--- src/rtl/fifo_stream_pkg.sv ---
// Shared defaults, width helpers and pointer/occupancy types for the FIFO read-side
// stream adapter.
package fifo_stream_pkg;

    localparam int unsigned DEF_DATA_WIDTH = 8;
    localparam int unsigned DEF_CNT_WIDTH  = 16;
    localparam int unsigned DEF_BUF_DEPTH  = 3;
    localparam int unsigned DEF_RD_LATENCY = 1;

    function automatic int unsigned ptr_width(input int unsigned depth);
        return (depth > 32'd1) ? $clog2(depth) : 32'd1;
    endfunction

    function automatic int unsigned occ_width(input int unsigned depth);
        return $clog2(depth + 32'd1);
    endfunction

    typedef logic [ptr_width(DEF_BUF_DEPTH)-1:0] buf_ptr_t;
    typedef logic [occ_width(DEF_BUF_DEPTH)-1:0] buf_occ_t;

endpackage

--- src/rtl/stream_prefetch_buffer.sv ---
// Circular prefetch store for the read stream adapter: head/tail/occupancy with
// push, pop and a synchronous clear that wins over a same-cycle push.
module stream_prefetch_buffer
    import fifo_stream_pkg::*;
#(
    parameter int unsigned DATA_WIDTH = DEF_DATA_WIDTH,
    parameter int unsigned BUF_DEPTH  = DEF_BUF_DEPTH,
    localparam int unsigned PTR_W     = ptr_width(BUF_DEPTH),
    localparam int unsigned OCC_W     = occ_width(BUF_DEPTH)
) (
    input  logic                  clk_i,
    input  logic                  rst_ni,
    input  logic                  clear_i,
    input  logic                  push_i,
    input  logic [DATA_WIDTH-1:0] push_data_i,
    input  logic                  pop_i,
    output logic [DATA_WIDTH-1:0] head_data_o,
    output logic [OCC_W-1:0]      occ_o,
    output logic                  valid_o
);

    localparam logic [PTR_W-1:0] LAST_PTR = PTR_W'(BUF_DEPTH - 32'd1);
    localparam logic [OCC_W-1:0] FULL_OCC = OCC_W'(BUF_DEPTH);

    logic [DATA_WIDTH-1:0] mem_q [BUF_DEPTH];
    logic [PTR_W-1:0]      head_q;
    logic [PTR_W-1:0]      head_d;
    logic [PTR_W-1:0]      tail_q;
    logic [PTR_W-1:0]      tail_d;
    logic [OCC_W-1:0]      occ_q;
    logic [OCC_W-1:0]      occ_d;
    logic                  push_s;
    logic                  pop_s;

    function automatic logic [PTR_W-1:0] ptr_inc(input logic [PTR_W-1:0] ptr);
        if (ptr == LAST_PTR) begin
            return {PTR_W{1'b0}};
        end else begin
            return ptr + PTR_W'(1);
        end
    endfunction

    // Qualify requests: pop needs a word, push needs a slot or a simultaneous pop.
    always_comb begin
        pop_s  = pop_i && (occ_q != {OCC_W{1'b0}});
        push_s = push_i && ((occ_q != FULL_OCC) || pop_s);
    end

    // Pointer and occupancy next-state; clear discards everything held.
    always_comb begin
        head_d = head_q;
        tail_d = tail_q;
        occ_d  = occ_q;
        if (clear_i) begin
            head_d = {PTR_W{1'b0}};
            tail_d = {PTR_W{1'b0}};
            occ_d  = {OCC_W{1'b0}};
        end else begin
            if (push_s) begin
                tail_d = ptr_inc(tail_q);
            end else begin
                tail_d = tail_q;
            end
            if (pop_s) begin
                head_d = ptr_inc(head_q);
            end else begin
                head_d = head_q;
            end
            occ_d = occ_q + OCC_W'(push_s) - OCC_W'(pop_s);
        end
    end

    // Pointer and occupancy registers.
    always_ff @(posedge clk_i or negedge rst_ni) begin
        if (!rst_ni) begin
            head_q <= {PTR_W{1'b0}};
            tail_q <= {PTR_W{1'b0}};
            occ_q  <= {OCC_W{1'b0}};
        end else begin
            head_q <= head_d;
            tail_q <= tail_d;
            occ_q  <= occ_d;
        end
    end

    // Storage write at the tail; cleared on reset so the head reads zero.
    always_ff @(posedge clk_i or negedge rst_ni) begin
        if (!rst_ni) begin
            for (int i = 0; i < int'(BUF_DEPTH); i++) begin
                mem_q[i] <= {DATA_WIDTH{1'b0}};
            end
        end else if (push_s && !clear_i) begin
            mem_q[tail_q] <= push_data_i;
        end
    end

    assign head_data_o = mem_q[head_q];
    assign occ_o       = occ_q;
    assign valid_o     = (occ_q != {OCC_W{1'b0}});

endmodule

--- src/rtl/fifo_read_stream_adapter.sv ---
// Drains the async FIFO read port into a valid/ready stream, using read credits and
// an in-flight pipe so the FIFO read latency is hidden behind a prefetch buffer.
module fifo_read_stream_adapter
    import fifo_stream_pkg::*;
#(
    parameter int unsigned DATA_WIDTH = DEF_DATA_WIDTH,
    parameter int unsigned RD_LATENCY = DEF_RD_LATENCY,
    parameter int unsigned BUF_DEPTH  = DEF_BUF_DEPTH,
    parameter int unsigned CNT_WIDTH  = DEF_CNT_WIDTH
) (
    input  logic                  rclk,
    input  logic                  rrst_n,
    input  logic                  empty,
    output logic                  r_en,
    input  logic [DATA_WIDTH-1:0] data_out,
    output logic                  m_valid,
    input  logic                  m_ready,
    output logic [DATA_WIDTH-1:0] m_data,
    input  logic                  flush,
    output logic [CNT_WIDTH-1:0]  word_count,
    output logic [CNT_WIDTH-1:0]  drop_count
);

    localparam int unsigned OCC_W = occ_width(BUF_DEPTH);
    localparam int unsigned CRD_W = occ_width(BUF_DEPTH + RD_LATENCY);
    localparam int unsigned LAST  = RD_LATENCY - 32'd1;

    logic [RD_LATENCY-1:0] pipe_vld_q;
    logic [RD_LATENCY-1:0] pipe_vld_d;
    logic [RD_LATENCY-1:0] pipe_kill_q;
    logic [RD_LATENCY-1:0] pipe_kill_d;
    logic [CRD_W-1:0]      inflight_s;
    logic [CRD_W-1:0]      credit_used_s;
    logic [OCC_W-1:0]      occ_s;
    logic                  buf_valid_s;
    logic                  r_en_s;
    logic                  land_s;
    logic                  land_drop_s;
    logic                  push_s;
    logic                  pop_s;
    logic [CNT_WIDTH-1:0]  word_count_q;
    logic [CNT_WIDTH-1:0]  word_count_d;
    logic [CNT_WIDTH-1:0]  drop_count_q;
    logic [CNT_WIDTH-1:0]  drop_count_d;
    logic [CNT_WIDTH-1:0]  drop_inc_s;

    // Count reads issued whose data has not yet landed.
    always_comb begin
        inflight_s = {CRD_W{1'b0}};
        for (int i = 0; i < int'(RD_LATENCY); i++) begin
            inflight_s = inflight_s + CRD_W'(pipe_vld_q[i]);
        end
    end

    // Read only when the word is guaranteed a buffer slot; m_ready deliberately absent.
    always_comb begin
        credit_used_s = CRD_W'(occ_s) + inflight_s;
        r_en_s        = !empty && !flush && (credit_used_s < CRD_W'(BUF_DEPTH));
    end

    // Advance the in-flight pipe; a flush marks every word still travelling for discard.
    always_comb begin
        pipe_vld_d     = pipe_vld_q;
        pipe_kill_d    = pipe_kill_q;
        pipe_vld_d[0]  = r_en_s;
        pipe_kill_d[0] = 1'b0;
        for (int i = 1; i < int'(RD_LATENCY); i++) begin
            pipe_vld_d[i]  = pipe_vld_q[i-1];
            pipe_kill_d[i] = pipe_vld_q[i-1] && (pipe_kill_q[i-1] || flush);
        end
    end

    // Landing word is kept unless flushed now or tagged by an earlier flush.
    always_comb begin
        land_s      = pipe_vld_q[LAST];
        land_drop_s = land_s && (pipe_kill_q[LAST] || flush);
        push_s      = land_s && !land_drop_s;
        pop_s       = buf_valid_s && m_ready;
    end

    // Transfer and discard counters; a pop during flush counts as delivered, not dropped.
    always_comb begin
        word_count_d = word_count_q + CNT_WIDTH'(pop_s);
        if (flush) begin
            drop_inc_s = CNT_WIDTH'(occ_s) - CNT_WIDTH'(pop_s) + CNT_WIDTH'(land_drop_s);
        end else begin
            drop_inc_s = CNT_WIDTH'(land_drop_s);
        end
        drop_count_d = drop_count_q + drop_inc_s;
    end

    // Pipe and counter registers.
    always_ff @(posedge rclk or negedge rrst_n) begin
        if (!rrst_n) begin
            pipe_vld_q   <= {RD_LATENCY{1'b0}};
            pipe_kill_q  <= {RD_LATENCY{1'b0}};
            word_count_q <= {CNT_WIDTH{1'b0}};
            drop_count_q <= {CNT_WIDTH{1'b0}};
        end else begin
            pipe_vld_q   <= pipe_vld_d;
            pipe_kill_q  <= pipe_kill_d;
            word_count_q <= word_count_d;
            drop_count_q <= drop_count_d;
        end
    end

    stream_prefetch_buffer #(
        .DATA_WIDTH (DATA_WIDTH),
        .BUF_DEPTH  (BUF_DEPTH)
    ) u_buf (
        .clk_i       (rclk),
        .rst_ni      (rrst_n),
        .clear_i     (flush),
        .push_i      (push_s),
        .push_data_i (data_out),
        .pop_i       (pop_s),
        .head_data_o (m_data),
        .occ_o       (occ_s),
        .valid_o     (buf_valid_s)
    );

    assign r_en       = r_en_s;
    assign m_valid    = buf_valid_s;
    assign word_count = word_count_q;
    assign drop_count = drop_count_q;

endmodule

--- config.mk ---
export PLATFORM = ihp-sg13g2
export DESIGN_NAME = fifo_read_stream_adapter
export DESIGN_NICKNAME = d
export VERILOG_FILES = /design/src/rtl/fifo_stream_pkg.sv /design/src/rtl/stream_prefetch_buffer.sv /design/src/rtl/fifo_read_stream_adapter.sv
export SDC_FILE = /design/constraint.sdc
export NUM_CORES = 1
export LEC_CHECK = 0
export ABC_AREA = 1
export BUFFER_PORTS_ARGS = -buffer_cell sg13g2_buf_2
export CAP_MARGIN = 0
export CORE_ASPECT_RATIO = 1.75
export CORE_MARGIN = 20
export CORE_UTILIZATION = 50
export DETAILED_ROUTE_END_ITERATION = 16
export PLACE_DENSITY = 0.74
export SLEW_MARGIN = 10
export SYNTH_ARGS = -nofsm -noshare
export SYNTH_HDL_FRONTEND = slang
export SYNTH_SLANG_ARGS = --single-unit
--- constraint.sdc ---
create_clock -name rclk -period 2.04 [get_ports rclk]
set_clock_uncertainty 0.15 [all_clocks]
set_input_delay 0.306 -clock rclk [delete_from_list [all_inputs] [get_ports rclk]]
set_output_delay 0.306 -clock rclk [all_outputs]
set_load 0.02 [all_outputs]
==> reports/qor.txt, run 1 <==
status - finished with violations
failing checks - max-fanout violations
TritonCTS Sinks - 63
Worst R2R Start - u_buf.occ_o[0]
RSZ-0062 raised after global routing - true
Slew Viols, Final - 0
crit-path max FO - 4
Ys Warns - 1
Net Count, Synth - 303
Starting Density - 0.525
gr usage total - 0.0630
Tot Pwr - 3.43 mW
syn avg cell area - 17.9 um2
sequential element share of the synthesized area - 0.595
worst vdd ir - 4.09 mV
Post-route DRC - 0
Fill cells - 513
max cap viols - 0
Die H - 175 um
Worst Path Required - 2.09 ns
CTS Root Cell - buf_4
crit path DAT - 1.92 ns
Via density - 5.51
commonest non-fill, non-tap cell in the layout - dfrbpq_1
Reg clk slew, reported paths - 0.03 ns
Worst Max-Slew Pin Slew - 0.444 ns
Worst-Skew Late Latency - 0.33 ns
# diodes - 0
first-pass GRT wire length - 14000 um
WHS - 0.0388 ns
Max Root-Sink Buffers - 2
Rel. slew slack - 0.823
area grow syn2layout - 21.7%
total negative slack - 0 ns
share of cells above drive strength 1 - 0.279
Num CTS Buffers - 17
Hold Violations, Final - 0
Syn Inst Count - 290
First-pass DRT Iterations - 4
dpl hpwl - 6630 um
Synth Register Bits - 63
period utilization - 0.917
Worst R2R End - drop_count[14]
I/O pin count - 55
Reg2Reg Setup Slack - 0.17 ns
htree depth - 4
Power Density - 544 nW/um2
Post-Syn Area - 5180 um2
Metal4 Wirelength - 121 um
number of global-route vias before repair - 2240
pin count of the biggest net entering global routing - 17
min Tclk post-route - 1.87 ns
post-synth cell types - 23
TAP cells - 0
Metal2 WL - 4980 um
Crit Path Class - reg2reg
Die X-Extent - 117 um
Avg WL per Cell - 22.0 um
GRT overflow - 0
finished layout cell area - 6310 um2
FMAX - 535 MHz
# rows - 34
wire length on Metal3 - 3450 um
Routed WL - 8570 um
number of setup violations in the final report - 0
initial DRC count - 108
Hold EP - u_buf.mem_q[20]
PortBufs - 54
leakage - 262 nW
Hold Crit Depth - 3
initial antenna violation count - 0
Hold WC Path Type - in2reg
placed instance area - 5860 um2
Die ar. - 20400 um2
type of origin of the critical path - register
cells on worst reg2reg path - 16
Core Area - 9870 um2
CTS tree - built
Layout Nets - 404
most frequent cells in the layout - dfrbpq_1, nand2_1, buf_2
gpl congestion - 0.496
min-delay src - data_out[4]
vias after detailed routing - 2149
max-fanout violation count - 1
Post-DRT Antenna Nets - 0
CP endpoint kind - register
==> registers in the layout (all words and copies together), names as in the netlist <==
signal,count
u_buf.head_q,2
land_s,1
u_buf.mem_q,24
word_count,16
u_buf.occ_o,2
u_buf.tail_q,2
drop_count,16
==> stage by stage <==
stage | setup WS [ns] | utilization | std cells
6_report | 0.169 | 0.639 | 390
5_1_grt | -0.0286 | 0.639 | 390
4_1_cts | 0.110 | 0.635 | 386
3_5_place_dp | 0.0163 | 0.593 | 367
3_3_place_gp | 0.0737 | 0.593 | 367
2_1_floorplan | 0.184 | - | 290
==> cell families (layout without fill, tap and decap cells) <==
logic type      after synthesis  in the layout  synth area share
buf+inv                      36            136            0.0417
xor+xnor                     27             27            0.0756
compound gates               38             38            0.0676
simple gates                126            126             0.220
flops                        63             63             0.595
==> Yosys cell counts <==
| library cell | n | share of area |
|---|---|---|
| a21oi_1 | 7 | 0.012 |
| a21oi_2 | 1 | 0.0028 |
| buf_1 | 6 | 0.0084 |
| dfrbpq_1 | 63 | 0.60 |
| inv_1 | 27 | 0.028 |
| inv_2 | 2 | 0.0028 |
| inv_4 | 1 | 0.0021 |
| nand2_1 | 59 | 0.083 |
| nand2_2 | 13 | 0.027 |
| nand2b_1 | 2 | 0.0035 |
| nand2b_2 | 1 | 0.0028 |
| nand3_1 | 15 | 0.026 |
| nand4_1 | 6 | 0.013 |
| nor2_1 | 9 | 0.013 |
| nor2_2 | 1 | 0.0021 |
| nor2b_1 | 4 | 0.0070 |
| nor2b_2 | 10 | 0.025 |
| nor3_1 | 1 | 0.0018 |
| nor3_2 | 4 | 0.013 |
| nor4_2 | 1 | 0.0042 |
| o21ai_1 | 30 | 0.053 |
| xnor2_1 | 18 | 0.050 |
| xor2_1 | 9 | 0.025 |
==> report_power, final <==
group,internal [mW],total [mW],switching [mW]
logic,0.212,0.480,0.268
clock network,0.590,0.914,0.323
registers,1.95,2.04,0.0905
total,2.75,3.43,0.682
==> cell type report <==
type	count	area [um2]	share of cell area
clock buffer	17	392	0.0621
clock inverter	1	5.44	0.000863
inverter	30	172	0.0273
multi-input combinational	191	1880	0.298
sequential	63	3090	0.489
timing repair buffer	88	771	0.122
==> layer usage <==
layer | GRT usage | share of wire | vias to the layer above
Metal1 | - | - | 1188
Metal2 | 0.168 | 0.58 | 939
Metal3 | 0.0936 | 0.40 | 20
Metal4 | 0 | 0.014 | 2
Metal5 | 0 | 0.00082 | -
==> critical path: stages, from the launching register on <==
cell and delay, ns:
dfrbpq_2 0.20, inv_4 0.04, nand3_1 0.11, nand2_2 0.07
nand2_2 0.06, nand2_1 0.05, nand2_2 0.06, nand2_1 0.07
a21oi_2 0.08, nor2b_2 0.06, nor2b_2 0.05, nor3_2 0.11
nand4_1 0.18, nor3_2 0.18, nand2_2 0.09, nor2b_2 0.07
xor2_1 0.11
==> how the worst max path moves through the flow <==
stage,depth (start not counted),startpoint,slack (ns),end
after floorplan,12,m_ready,0.18,drop_count[14]
after global routing,18,u_buf.occ_o[1],-0.03,word_count[15]
final,16,u_buf.occ_o[0],0.17,drop_count[14]
after CTS,18,u_buf.occ_o[0],0.11,word_count[15]
after global placement,13,m_ready,0.07,drop_count[14]
after detailed placement,16,m_ready,0.02,drop_count[14]
==> timing repair <==
| item | 4_1_cts | 5_1_grt |
|---|---|---|
| hold buffers | 1 | 1 |
| setup buffers | 0 | 3 |
| setup endpoints to repair | 0 | 3 |
| hold endpoints to repair | 1 | 1 |
| resized for setup | 0 | 1 |
(Power assumes the default switching activity.)
==> run 2: changes to the inputs <==
--- a/config.mk
+++ b/config.mk
@@ -11,6 +11,7 @@
 export CORE_ASPECT_RATIO = 1.75
 export CORE_MARGIN = 20
 export CORE_UTILIZATION = 50
+export CTS_BUF_LIST = sg13g2_buf_16
 export DETAILED_ROUTE_END_ITERATION = 16
 export PLACE_DENSITY = 0.74
 export SLEW_MARGIN = 10
==> run 2 against run 1 <==
The flow still finishes with violations (max-fanout violations). Core utilization rose by 3.4 points. Cell area rose by 5.4%. Global-route usage rose by 0.21 points. Sequential power barely moved. Cell count fell by 0.77%. Clock-buffer cell count did not move. Largest power group unchanged.
==> reports/qor.txt, run 2 (same netlist as run 1, synthesis figures left out) <==
status - finished with violations
failing checks - max-fanout violations
total negative slack - 0 ns
Hold Violations, Final - 0
finished layout cell area - 6650 um2
# rows - 34
cells on worst reg2reg path - 18
Layout Nets - 401
Avg WL per Cell - 22.8 um
TritonCTS Sinks - 63
CTS Hold Bufs - 0
max-fanout violation count - 1
# diodes - 0
TAP cells - 0
min-delay src - empty
gpl congestion - 0.496
FMAX - 534 MHz
Rel. slew slack - 0.825
I/O pin count - 55
htree depth - 4
period utilization - 0.918
share of cells above drive strength 1 - 0.282
first-pass GRT wire length - 14200 um
max cap viols - 0
gr usage total - 0.0651
Metal2 WL - 5280 um
Die H - 175 um
min Tclk post-route - 1.87 ns
Routed WL - 8830 um
Die ar. - 20400 um2
CTS tree - built
pin count of the biggest net entering global routing - 17
slowest CP cell - dfrbpq_1
Slew Viols, Final - 0
CP Cell Sequence - inv_2 -> nand2_2 -> nand2_2 -> nor2b_2 -> nand2_2 -> nor2b_2 -> nand2_2 -> nor2b_2 -> nand2_2 -> nor2b_2 -> nand2_2 -> nor2b_2 -> nand2_2 -> nor2b_2 -> nand2_2 -> nor2b_2 -> nand3_1 -> xnor2_1
CP endpoint kind - register
worst vdd ir - 7.96 mV
CTS Root Cell - buf_16
Worst Path Required - 1.98 ns
Hold Crit Depth - 2
wire length on Metal3 - 3410 um
Reg with most FFs - u_buf.mem_q
crit path DAT - 1.82 ns
Reg clk slew, reported paths - 0.02 ns
Metal4 Wirelength - 140 um
Hold WC Path Type - in2reg
Crit path max-delay family - simple AND/OR/NAND/NOR gates
vias after detailed routing - 2131
dpl hpwl - 6630 um
number of setup violations in the final report - 0
Levels on crit path - 18
Post-DRT Antenna Nets - 0
placed instance area - 5860 um2
leakage - 253 nW
area grow syn2layout - 28.3%
PortBufs - 54
Tot Pwr - 4.15 mW
initial antenna violation count - 0
Hold EP - land_s
Crit Path Class - reg2reg
type of origin of the critical path - register
Power Density - 624 nW/um2
Post-route DRC - 0
Worst Max-Slew Pin Slew - 0.439 ns
Max Root-Sink Buffers - 2
Worst R2R Start - u_buf.occ_o[1]
Worst-Skew Late Latency - 0.21 ns
Die X-Extent - 117 um
number of global-route vias before repair - 2229
most frequent cells in the layout - dfrbpq_1, nand2_1, buf_2
First-pass DRT Iterations - 4
Num CTS Buffers - 17
GRT overflow - 0
Worst R2R End - word_count[15]
commonest non-fill, non-tap cell in the layout - dfrbpq_1
crit-path max FO - 4
max reg flops - 24
CP max stage delay - 0.19 ns
Worst Path Buf+Inv - 1
Core Area - 9870 um2
most frequent CP cell - nand2_2
Via density - 5.51
initial DRC count - 100
Reg2Reg Setup Slack - 0.17 ns
Starting Density - 0.525
[run 2: layout make-up]
class	instances	area [um2]
timing repair buffer	85	731
clock buffer	17	771
inverter	30	172
multi-input combinational	191	1880
clock inverter	1	5.44
sequential	63	3090
fill	476	3220
[run 2: timing repair]
action                     4_1_cts  5_1_grt
setup buffers                    0        2
resized for setup                0        1
setup endpoints to repair        0        3
[run 2: stage by stage]
| step | utilization | cells | hold WS [ns] | setup WS, ns |
|---|---|---|---|---|
| 4_1_cts | 0.672 | 385 | 0.0645 | 0.119 |
| 3_3_place_gp | 0.593 | 367 | 0.121 | 0.0737 |
| 3_5_place_dp | 0.593 | 367 | 0.124 | 0.0163 |
| 6_report | 0.674 | 387 | 0.0733 | 0.168 |
| 2_1_floorplan | - | 290 | 0.118 | 0.184 |
| 5_1_grt | 0.674 | 387 | 0.0599 | -0.0103 |
[run 2: routing by layer]
| metal | GRT usage | part of all wire |
|---|---|---|
| Metal5 | 0 | 0 |
| Metal4 | 0 | 0.016 |
| Metal3 | 0.0889 | 0.39 |
| Metal2 | 0.184 | 0.60 |
[run 2: worst max-delay path by stage]
stage                        start        endpoint  slack (ns)
floorplan                  m_ready  drop_count[14]        0.18
global placement           m_ready  drop_count[14]        0.07
detailed placement         m_ready  drop_count[14]        0.02
CTS                 u_buf.occ_o[0]  word_count[15]        0.12
global route        u_buf.occ_o[1]  word_count[15]       -0.01
finish              u_buf.occ_o[1]  word_count[15]        0.17
[run 2: report_power, final]
group / internal [mW] / switching, mW
Clock: 1.20 / 0.429
Combinational: 0.209 / 0.269
Sequential: 1.95 / 0.0898
==> run 3: changes to the inputs <==
--- a/config.mk
+++ b/config.mk
@@ -5,7 +5,7 @@
 export SDC_FILE = /design/constraint.sdc
 export NUM_CORES = 1
 export LEC_CHECK = 0
-export ABC_AREA = 1
+export ABC_AREA = 0
 export BUFFER_PORTS_ARGS = -buffer_cell sg13g2_buf_2
 export CAP_MARGIN = 0
 export CORE_ASPECT_RATIO = 1.75
==> run 3 against run 2 <==
The flow still finishes with violations (max-fanout violations). Flip-flop and latch count did not move. Clock power barely moved. Cell count fell by 8.5%. Cell area rose by 1.1%. Via count fell by 1.8%. Register-to-register slack improved by 0.23 ns. Die area rose by 3.1%. Critical path depth fell by 13. Non-clock buffer count fell by 10. Sequential share of layout area fell by 0.52 points. Combinational power fell by 15%.
==> reports/qor.txt, run 3 <==
Ys Warns - 1
initial antenna violation count - 0
Reg with most FFs - u_buf.mem_q
Worst-Skew Late Latency - 0.21 ns
failing checks - max-fanout violations
Storage cell area - 3090 um2
Worst R2R End - u_buf.mem_q[7]
Die H - 178 um
leakage - 280 nW
first-pass GRT wire length - 14100 um
area grow syn2layout - 24.2%
initial DRC count - 87
Post-Syn Area - 5410 um2
gr usage total - 0.0626
Avg WL per Cell - 25.2 um
status - finished with violations
Post-CTS Setup Inserts - 0
I/O pin count - 55
Main synth FF type - dfrbpq_1
Reg2Reg Setup Slack - 0.40 ns
Power Density - 600 nW/um2
Worst Path Required - 1.98 ns
Post-DRT Antenna Nets - 0
Reg clk slew, reported paths - 0.02 ns
cells on worst reg2reg path - 5
crit path DAT - 1.58 ns
Num CTS Buffers - 17
Max Root-Sink Buffers - 2
min Tclk post-route - 1.64 ns
Routed WL - 8940 um
CTS Root Cell - buf_16
number of setup violations in the final report - 0
GRT overflow - 0
Synth Register Bits - 63
sequential element share of the synthesized area - 0.570
CTS tree - built
CTS Hold Bufs - 0
Die X-Extent - 119 um
Rel. slew slack - 0.820
share of cells above drive strength 1 - 0.220
Via density - 5.91
Worst Max-Slew Pin Slew - 0.451 ns
# rows - 35
First-pass DRT Iterations - 4
Net Count, Synth - 283
Hold Violations, Final - 0
Hold WC Path Type - in2reg
htree depth - 4
commonest non-fill, non-tap cell in the layout - dfrbpq_1
most frequent cell after synthesis - dfrbpq_1
Post-route DRC - 0
CP endpoint kind - register
max cap viols - 0
post-synth top area share - 0.570
type of origin of the critical path - register
Syn Inst Count - 270
TAP cells - 0
vias after detailed routing - 2093
most frequent cells in the layout - dfrbpq_1, buf_2, xnor2_1
Fill cells - 496
PortBufs - 54
total negative slack - 0 ns
Hold EP - land_s
Die ar. - 21100 um2
Hold Crit Depth - 2
WHS - 0.0756 ns
number of global-route vias before repair - 2151
period utilization - 0.805
min-delay src - empty
post-synth cell types - 29
Starting Density - 0.523
crit-path max FO - 8
top cells by count, synth - dfrbpq_1, xnor2_1, mux2_1, nand2_1, nand3_1
pin count of the biggest net entering global routing - 17
worst vdd ir - 1.59 mV
FMAX - 609 MHz
max-fanout violation count - 1
Core Area - 10400 um2
RSZ-0062 raised after global routing - false
CTS resizes - 0
Layout Nets - 368
Slew Viols, Final - 0
Tot Pwr - 4.03 mW
TritonCTS Sinks - 63
gpl congestion - 0.492
max reg flops - 24
post-synth top area cell - dfrbpq_1
syn avg cell area - 20.0 um2
Crit Path Class - reg2reg
top cells by area, synth - dfrbpq_1, mux2_1, xnor2_1
Worst R2R Start - u_buf.occ_o[1]
area of the multi-input gates - 2180 um2
# diodes - 0
dpl hpwl - 6910 um
-- run 3: cell types whose count changed in the layout (fill, tap and decap cells not counted), moves of 5 or more --
cell,change
mux2_1,+26
a21oi_1,+7
o21ai_1,-13
nand2_2,-11
inv_1,-21
nor2b_1,+9
nand2_1,-36
xnor2_1,+14
buf_1,-8
xor2_1,-5
nor2b_2,-10
-- run 3: worst max path at each step --
stage | startpoint | endpoint | slack [ns] | depth (start not counted)
after CTS | u_buf.occ_o[1] | u_buf.mem_q[1] | 0.40 | 5
after global routing | u_buf.occ_o[1] | u_buf.mem_q[5] | 0.28 | 5
final | u_buf.occ_o[1] | u_buf.mem_q[7] | 0.40 | 5
after detailed placement | m_ready | u_buf.mem_q[7] | 0.34 | 6
after floorplan | m_ready | word_count[15] | 0.59 | 7
after global placement | m_ready | u_buf.mem_q[2] | 0.36 | 6
-- run 3: stage by stage --
step / utilization / cell area [um2] / instances / setup slack, ns
2_1_floorplan: - / 5410 / 270 / 0.586
3_3_place_gp: 0.574 / 5940 / 336 / 0.360
3_5_place_dp: 0.574 / 5940 / 336 / 0.336
4_1_cts: 0.649 / 6720 / 354 / 0.396
5_1_grt: 0.649 / 6720 / 354 / 0.284
6_report: 0.649 / 6720 / 354 / 0.398
-- run 3: per-layer routing --
metal / track usage / vias to the layer above / routed length (um)
Metal1: - / 1153 / -
Metal3: 0.0805 / 40 / 3230
Metal5: 0 / - / 0
Metal2: 0.184 / 900 / 5480
Metal4: 0 / 0 / 223
-- run 3: cell type report --
type | instances | share of cell area
flip-flops and latches | 63 | 0.459
multi-input cells | 192 | 0.325
clock buffers | 17 | 0.115
repair buffers | 75 | 0.0958
inverters | 6 | 0.00486
clock inverters | 1 | 0.000810
-- run 3: critical path, cell delays in order (launching register included) --
cell      delay (ns)
dfrbpq_1        0.24
inv_1           0.14
o21ai_1         0.15
nor2_1          0.18
nand3b_1        0.44
mux2_1          0.23
-- run 3: cell families (layout without fill, tap and decap cells) --
| logic type | Yosys count | count (layout) | share of synthesized area |
|---|---|---|---|
| and+or+nand+nor | 97 | 97 | 0.162 |
| DFF | 63 | 63 | 0.570 |
| xor gates and xnor gates | 36 | 36 | 0.0966 |
| AOI/OAI and AO/OA | 33 | 33 | 0.0570 |
| muxes | 26 | 26 | 0.0872 |
| buffers and inverters | 15 | 99 | 0.0265 |
-- run 3: power by group --
part	switching, mW	internal [mW]	total [mW]
registers	0.0976	1.91	2.01
logic	0.207	0.199	0.406
clock network	0.414	1.20	1.61
total	0.719	3.31	4.03
